--- src/rtl/traffic_pkg.sv ---
// Shared traffic-light types and default sizing.
// Used by the farm-road queue, release stage and controller.
package traffic_pkg;

  localparam int QUEUE_DEPTH = 15;
  localparam int TS_W        = 8;
  localparam int WAIT_LIMIT  = 20;
  localparam int SERVED_W    = 10;

  typedef logic [4:0]      count_t;
  typedef logic [TS_W-1:0] ts_t;

endpackage

--- src/rtl/fr_car_queue_if.sv ---
// Farm-road queue bundle: arrival/departure events in,
// occupancy, wait and statistics out.
interface fr_car_queue_if #(
  parameter int TS_W     = traffic_pkg::TS_W,
  parameter int SERVED_W = traffic_pkg::SERVED_W
);
  import traffic_pkg::*;

  logic                car_arrive;
  logic                car_depart;
  logic                car_in_queue;
  count_t              car_count;
  logic                queue_full;
  logic [TS_W-1:0]     oldest_wait;
  logic                long_wait;
  logic                overflow;
  logic                underflow;
  logic [SERVED_W-1:0] cars_served;

  modport master (
    output car_arrive,
    output car_depart,
    input  car_in_queue,
    input  car_count,
    input  queue_full,
    input  oldest_wait,
    input  long_wait,
    input  overflow,
    input  underflow,
    input  cars_served
  );

  modport slave (
    input  car_arrive,
    input  car_depart,
    output car_in_queue,
    output car_count,
    output queue_full,
    output oldest_wait,
    output long_wait,
    output overflow,
    output underflow,
    output cars_served
  );

endinterface

--- src/rtl/ts_fifo.sv ---
// Synchronous timestamp FIFO; head word is read combinationally.
// Callers must never push when full without a same-cycle pop.
module ts_fifo #(
  parameter int DEPTH = traffic_pkg::QUEUE_DEPTH,
  parameter int W     = traffic_pkg::TS_W
) (
  input  logic                  traffic_clk,
  input  logic                  reset,
  input  logic                  push,
  input  logic                  pop,
  input  logic [W-1:0]          wdata,
  output logic [W-1:0]          head,
  output traffic_pkg::count_t   count
);
  import traffic_pkg::*;

  localparam int AW = $clog2(DEPTH);

  logic [W-1:0]  mem [DEPTH];
  logic [AW-1:0] wr_ptr;
  logic [AW-1:0] rd_ptr;
  logic [AW-1:0] wr_nxt;
  logic [AW-1:0] rd_nxt;
  count_t        cnt;

  localparam logic [AW-1:0] LAST = AW'(DEPTH - 1);

  always_comb begin
    wr_nxt = wr_ptr + AW'(1);
    rd_nxt = rd_ptr + AW'(1);
    if (wr_ptr == LAST) wr_nxt = '0;
    if (rd_ptr == LAST) rd_nxt = '0;
  end

  always_ff @(posedge traffic_clk) begin
    if (reset) begin
      wr_ptr <= '0;
      rd_ptr <= '0;
      cnt    <= '0;
    end else begin
      if (push) wr_ptr <= wr_nxt;
      if (pop)  rd_ptr <= rd_nxt;
      unique case (1'b1)
        push && !pop: cnt <= cnt + 5'd1;
        pop && !push: cnt <= cnt - 5'd1;
        default:      cnt <= cnt;
      endcase
    end
  end

  // Storage is not reset; only slots behind the pointers are read.
  always_ff @(posedge traffic_clk) begin
    if (push) mem[wr_ptr] <= wdata;
  end

  assign head  = mem[rd_ptr];
  assign count = cnt;

endmodule

--- src/rtl/fr_car_queue.sv ---
// Farm-road vehicle queue: occupancy, head-car wait time,
// long-wait request and served/dropped statistics.
module fr_car_queue #(
  parameter int QUEUE_DEPTH = traffic_pkg::QUEUE_DEPTH,
  parameter int TS_W        = traffic_pkg::TS_W,
  parameter int WAIT_LIMIT  = traffic_pkg::WAIT_LIMIT,
  parameter int SERVED_W    = traffic_pkg::SERVED_W
) (
  input logic           traffic_clk,
  input logic           reset,
  fr_car_queue_if.slave q
);
  import traffic_pkg::*;

  logic [TS_W-1:0]     ts_now;
  logic [TS_W-1:0]     head_ts;
  logic [TS_W-1:0]     wait_v;
  logic [SERVED_W-1:0] served;
  count_t              cnt;
  logic                empty;
  logic                full;
  logic                push;
  logic                pop;
  logic                ovf;
  logic                unf;

  assign empty = (cnt == 5'd0);
  assign full  = (cnt == 5'(QUEUE_DEPTH));

  // A full queue still accepts an arrival when a car leaves.
  assign pop  = q.car_depart && !empty;
  assign push = q.car_arrive && (!full || q.car_depart);

  ts_fifo #(
    .DEPTH (QUEUE_DEPTH),
    .W     (TS_W)
  ) u_fifo (
    .traffic_clk (traffic_clk),
    .reset       (reset),
    .push        (push),
    .pop         (pop),
    .wdata       (ts_now),
    .head        (head_ts),
    .count       (cnt)
  );

  always_ff @(posedge traffic_clk) begin
    if (reset) begin
      ts_now <= '0;
      served <= '0;
      ovf    <= 1'b0;
      unf    <= 1'b0;
    end else begin
      ts_now <= ts_now + TS_W'(1);
      if (pop) served <= served + SERVED_W'(1);
      if (q.car_arrive && full && !q.car_depart)
        ovf <= 1'b1;
      if (q.car_depart && empty)
        unf <= 1'b1;
    end
  end

  assign wait_v = empty ? '0 : (ts_now - head_ts);

  assign q.car_in_queue = !empty;
  assign q.car_count    = cnt;
  assign q.queue_full   = full;
  assign q.oldest_wait  = wait_v;
  assign q.long_wait    = !empty
                       && (32'(wait_v) >= 32'(WAIT_LIMIT));
  assign q.overflow     = ovf;
  assign q.underflow    = unf;
  assign q.cars_served  = served;

endmodule

--- src/flat_wrapper.sv ---
// flat-port wrapper written by rule: the top's interface ports become plain ports
module fr_car_queue_flat import traffic_pkg::*;
#(
  parameter int QUEUE_DEPTH = traffic_pkg::QUEUE_DEPTH,
  parameter int TS_W        = traffic_pkg::TS_W,
  parameter int WAIT_LIMIT  = traffic_pkg::WAIT_LIMIT,
  parameter int SERVED_W    = traffic_pkg::SERVED_W
)
  (traffic_clk, reset, q_car_arrive, q_car_depart, q_car_in_queue, q_car_count, q_queue_full, q_oldest_wait, q_long_wait, q_overflow, q_underflow, q_cars_served);
  fr_car_queue_if #(.TS_W(TS_W), .SERVED_W(SERVED_W)) q_i ();
  input logic traffic_clk;
  input logic reset;
  input wire logic [$bits(q_i.car_arrive)-1:0] q_car_arrive;
  input wire logic [$bits(q_i.car_depart)-1:0] q_car_depart;
  output wire logic [$bits(q_i.car_in_queue)-1:0] q_car_in_queue;
  output wire logic [$bits(q_i.car_count)-1:0] q_car_count;
  output wire logic [$bits(q_i.queue_full)-1:0] q_queue_full;
  output wire logic [$bits(q_i.oldest_wait)-1:0] q_oldest_wait;
  output wire logic [$bits(q_i.long_wait)-1:0] q_long_wait;
  output wire logic [$bits(q_i.overflow)-1:0] q_overflow;
  output wire logic [$bits(q_i.underflow)-1:0] q_underflow;
  output wire logic [$bits(q_i.cars_served)-1:0] q_cars_served;
  assign q_i.car_arrive = q_car_arrive;
  assign q_i.car_depart = q_car_depart;
  assign q_car_in_queue = q_i.car_in_queue;
  assign q_car_count = q_i.car_count;
  assign q_queue_full = q_i.queue_full;
  assign q_oldest_wait = q_i.oldest_wait;
  assign q_long_wait = q_i.long_wait;
  assign q_overflow = q_i.overflow;
  assign q_underflow = q_i.underflow;
  assign q_cars_served = q_i.cars_served;
  fr_car_queue #(.QUEUE_DEPTH(QUEUE_DEPTH), .TS_W(TS_W), .WAIT_LIMIT(WAIT_LIMIT), .SERVED_W(SERVED_W)) u_core (.traffic_clk(traffic_clk), .reset(reset), .q(q_i));
endmodule
--- config.mk ---
export PLATFORM = ihp-sg13g2
export DESIGN_NAME = fr_car_queue_flat
export DESIGN_NICKNAME = d
export VERILOG_FILES = /design/src/rtl/traffic_pkg.sv /design/src/rtl/fr_car_queue_if.sv /design/src/rtl/ts_fifo.sv /design/src/rtl/fr_car_queue.sv /design/src/flat_wrapper.sv
export SDC_FILE = /design/constraint.sdc
export NUM_CORES = 1
export LEC_CHECK = 0
export ABC_AREA = 1
export BUFFER_PORTS_ARGS = -buffer_cell sg13g2_buf_2
export CELL_PAD_IN_SITES_DETAIL_PLACEMENT = 1
export CELL_PAD_IN_SITES_GLOBAL_PLACEMENT = 1
export CORE_UTILIZATION = 44
export DETAILED_ROUTE_END_ITERATION = 10
export PLACE_DENSITY_LB_ADDON = 0.1
export SLEW_MARGIN = 25
export SYNTH_ARGS = -nofsm -noshare
export SYNTH_HDL_FRONTEND = slang
export SYNTH_SLANG_ARGS = --single-unit
--- constraint.sdc ---
create_clock -name traffic_clk -period 1.7 [get_ports traffic_clk]
set_input_delay 0.34 -clock traffic_clk [delete_from_list [all_inputs] [get_ports traffic_clk]]
set_output_delay 0.34 -clock traffic_clk [all_outputs]
set_load 0.005 [all_outputs]
==> summary.txt <==
Critical path
  – Critical Path AT: 2.20 ns
  – Critical path endpoint category: output port
  – Reg2Reg Setup Slack: roughly 0.060 ns
  – CP Launch Type: flop
  – Reg2reg start: u_core.u_fifo.count[0]
  – Worst R2R End: u_core.u_fifo.mem[14][1]
  – Worst Path Required: 1.36 ns
  – CP Class: flop to output port
  – R2r worst-path depth: 10
  – CP Max Fanout: 8

Cells and area
  – Fin util: 59.6%
  – Share of layout cells above drive strength 1: 15.8%
  – Reg area: around 0.0077 mm²
  – Diodes inserted: 0
  – Fill cells: 2168
  – Area of the multi-input gates: 0.00544 mm²
  – Nets: 1361
  – Layout Area Growth over Synthesis: 33.1%

GRT
  – Total GRT Usage: 9.54%
  – Initial antenna violation count: 0
  – Vias in the first global route: between 7000 and 8000
  – Pin count of the biggest net entering global routing: 17
  – First-pass GRT wire length: 50.9 mm
  – Overflow after GRT: 0

Synth
  – Seq cells post-synth: 157
  – Top cells by area, synth: dfrbpq_1 54%, o21ai_1 11%, nand2_1 10%, a21oi_1 3.9%, inv_1 3.1%
  – Synth Instances: ~900
  – Register area share after synthesis: 53.7%
  – Area leader, netlist: dfrbpq_1
  – Top-area cell type share of the netlist area: 53.7%
  – Mapped Avg Cell Area: 15.5 µm²
  – Yosys Warn Count: 1
  – Synth cell types: 31
  – Synthesized area: 0.0143 mm²

Timing
  – Setup TNS: -6.66 ns
  – Final critical-path required period: 2.54 ns
  – Relative slew margins: slightly below 90%
  – Hold Vio Cnt, Final: 0
  – # setup viols final: 10
  – Final Cycle Share: 150%
  – Hold slack: 0.161 ns
  – Least-Margin Pin Slew: 0.272 ns
  – Max-fanout violation count: 1
  – Setup ws final: -0.845 ns
  – RSZ-0062 raised after global routing: yes
  – Final Max Slew Viols: 0
  – Max Clock Skew: 0.00609 ns
  – Fmax: 0.393 GHz

Routing
  – Metal4 WL: 1.24 mm
  – WL Metal3: 13.4 mm
  – Vias per cell: ~5.4
  – Top Layer Used: Metal4
  – Post-Route WL: 33.3 mm
  – DR DRC count: 0
  – Initial DRT Pass Iterations: 4
  – Detail Route Antenna Nets: 0
  – DRT Metal2 WL: 18.7 mm
  – Initial DRC count: roughly 380
  – Routed len/inst: 24.5 µm
  – Routed vias: 7363

CTS
  – Clock-pin slew on the worst setup and hold paths: approximately 0.030 ns
  – Hold Buf Count CTS: 0
  – Clock Path Buffers: 3
  – CTS root buf: buf_8
  – Worst-Skew Late Latency: 0.37 ns
  – CTS tree: built
  – CTS buffer count: 49
  – H-tree levels: 5
  – Clock sink count: 157

Placement
  – HPWL after DPL: approximately 24 mm
  – RePlAce Congestion: between 0.4 and 0.5
  – Port bufs: 31

Floorplanning
  – Initial Utilization: 44.8%
  – Tapcells: 0
  – Die X: around 220 µm
  – Row count: 47
  – Die area: 0.0464 mm²
  – Placeable Area: 0.0320 mm²
  – Ports: 32
  – DIE HEIGHT: 215 µm

Hold path
  – Worst Hold End: u_core.q.cars_served[8]
  – Min-Delay Path Depth: 2
  – Worst min-delay path startpoint: reset
  – Hold Crit Class: primary input to flop

Run
  – Max_cap viols: 0

Power and ir drop
  – VDD IR max: approximately 17 mV
  – Cell Pwr Density: 576 mW/mm²
  – Static leakage: 792 nW
  – Pwr Total: roughly 11 mW

Run status
  – Status: finished with violations
  – Failing checks: fanout limit, setup timing
==> metal layers <==
metal	up-vias	GRT usage, %
Metal1	3868	-
Metal2	3336	24.4
Metal3	159	14.5
Metal4	0	0.343
Metal5	-	0
==> critical path, stage by stage (launching register included) <==
cell	delay [ns]
dfrbpq_2	0.23
buf_2	0.10
buf_8	0.09
buf_1	0.07
a21oi_1	0.09
nand2_1	0.09
nand3_1	0.05
nand3_1	0.11
nand2_2	0.08
nand2_2	0.06
a21oi_2	0.09
o21ai_1	0.10
nand2_2	0.05
nand2_2	0.06
nand2_2	0.04
nand2_2	0.06
nand2_2	0.04
nand2_2	0.05
nand2_2	0.05
nand2_2	0.05
nand2_2	0.03
nand3_1	0.11
nand2_1	0.06
buf_2	0.08
==> cells by family after synthesis <==
logic type | count (synthesis) | share of synthesized area, %
other cells | 1 | 0.0507
compound gates | 246 | 15.8
xor+xnor | 8 | 0.811
simple gates | 364 | 20.5
flops | 157 | 53.7
buf+inv | 148 | 9.09
==> flip-flops by register name (all words and copies together) (netlist names), named ones only <==
signal and cells:
u_core.q.overflow 1, u_core.q.underflow 1, u_core.q.cars_served 10, u_core.u_fifo.count 5, u_core.u_fifo.rd_ptr 4, u_core.ts_now 8
u_core.u_fifo.wr_ptr 4, u_core.u_fifo.mem 120
==> power breakdown <==
| group | internal (mW) | switching (mW) | total (mW) |
|---|---|---|---|
| registers | 5.22 | 0.0749 | 5.29 |
| logic | 0.745 | 0.847 | 1.59 |
| clock network | 2.81 | 1.29 | 4.09 |
| total | 8.77 | 2.21 | 11.0 |
==> worst max-delay path by stage <==
stage          from          end  slack [ns]
2_1_floorplan  flop  q_long_wait       -0.10
3_3_place_gp   flop  q_long_wait       -0.40
3_5_place_dp   flop  q_long_wait       -0.55
4_1_cts        flop  q_long_wait       -0.81
5_1_grt        flop  q_long_wait       -1.03
6_report       flop  q_long_wait       -0.84
==> per-stage QoR <==
| stage | cells | instance area (µm²) | setup WS, ns |
|---|---|---|---|
| after floorplan | 1080 | 15500 | -0.101 |
| after global placement | 1243 | 16700 | -0.399 |
| after detailed placement | 1244 | 16700 | -0.547 |
| after CTS | 1334 | 18700 | -0.809 |
| after global routing | 1360 | 19000 | -1.03 |
| final | 1360 | 19000 | -0.845 |
==> layout make-up <==
class | count | area share (%)
Timing Repair Buffer | 279 | 14.0
Inverter | 95 | 2.93
Clock buffer | 51 | 7.97
Sequential cell | 157 | 40.4
Tie cell | 157 | 5.98
Clock inverter | 3 | 0.0857
Multi-Input combinational cell | 618 | 28.6
==> synthesized netlist by cell type <==
cell type  number
nor2_2          3
a21oi_2         4
or2_1           1
nor4_1          2
nor3_1         24
buf_2           6
buf_16          5
nand3b_1        5
buf_4           6
nand2b_2        1
a21oi_1        62
o21ai_1       177
dfrbpq_1      157
buf_1          29
tiehi           1
nor2b_1        10
inv_1          81
nand3_1        48
nand2_2        14
inv_8           1
nand2_1       199
a21o_1          1
nand2b_1       14
and2_1          1
nor2b_2         1
inv_2          12
xnor2_1         8
inv_4           1
nor2_1         41
buf_8           7
a221oi_1        2
==> cell usage in the layout, fill, tap and decap left out <==
| master | n |
|---|---|
| buf_1 | 187 |
| nor3_2 | 1 |
| nand3_1 | 48 |
| o21ai_1 | 177 |
| nor2b_2 | 5 |
| inv_2 | 13 |
| buf_8 | 49 |
| nand2_1 | 187 |
| nand2_2 | 26 |
| dfrbpq_2 | 6 |
| nor3_1 | 23 |
| nand2b_1 | 14 |
| nor2_1 | 36 |
| a21o_1 | 1 |
| nand2b_2 | 1 |
| and2_1 | 1 |
| dfrbpq_1 | 151 |
| nand3b_1 | 5 |
| buf_16 | 22 |
| nor2b_1 | 6 |
| or2_1 | 1 |
| inv_1 | 83 |
| buf_2 | 67 |
| tiehi | 157 |
| nor2_2 | 8 |
| nor4_2 | 2 |
| a21oi_1 | 58 |
| xnor2_1 | 8 |
| a221oi_1 | 2 |
| buf_4 | 5 |
| a21oi_2 | 8 |
| inv_4 | 1 |
| inv_8 | 1 |
==> timing repair <==
item,4_1_cts,5_1_grt
pin swaps,24,23
endpoints found under the hold margin,0,0
setup buffers,38,32
endpoints found under the setup margin,9,107
resized for setup,28,37
Power figures use the tool's default switching activity.
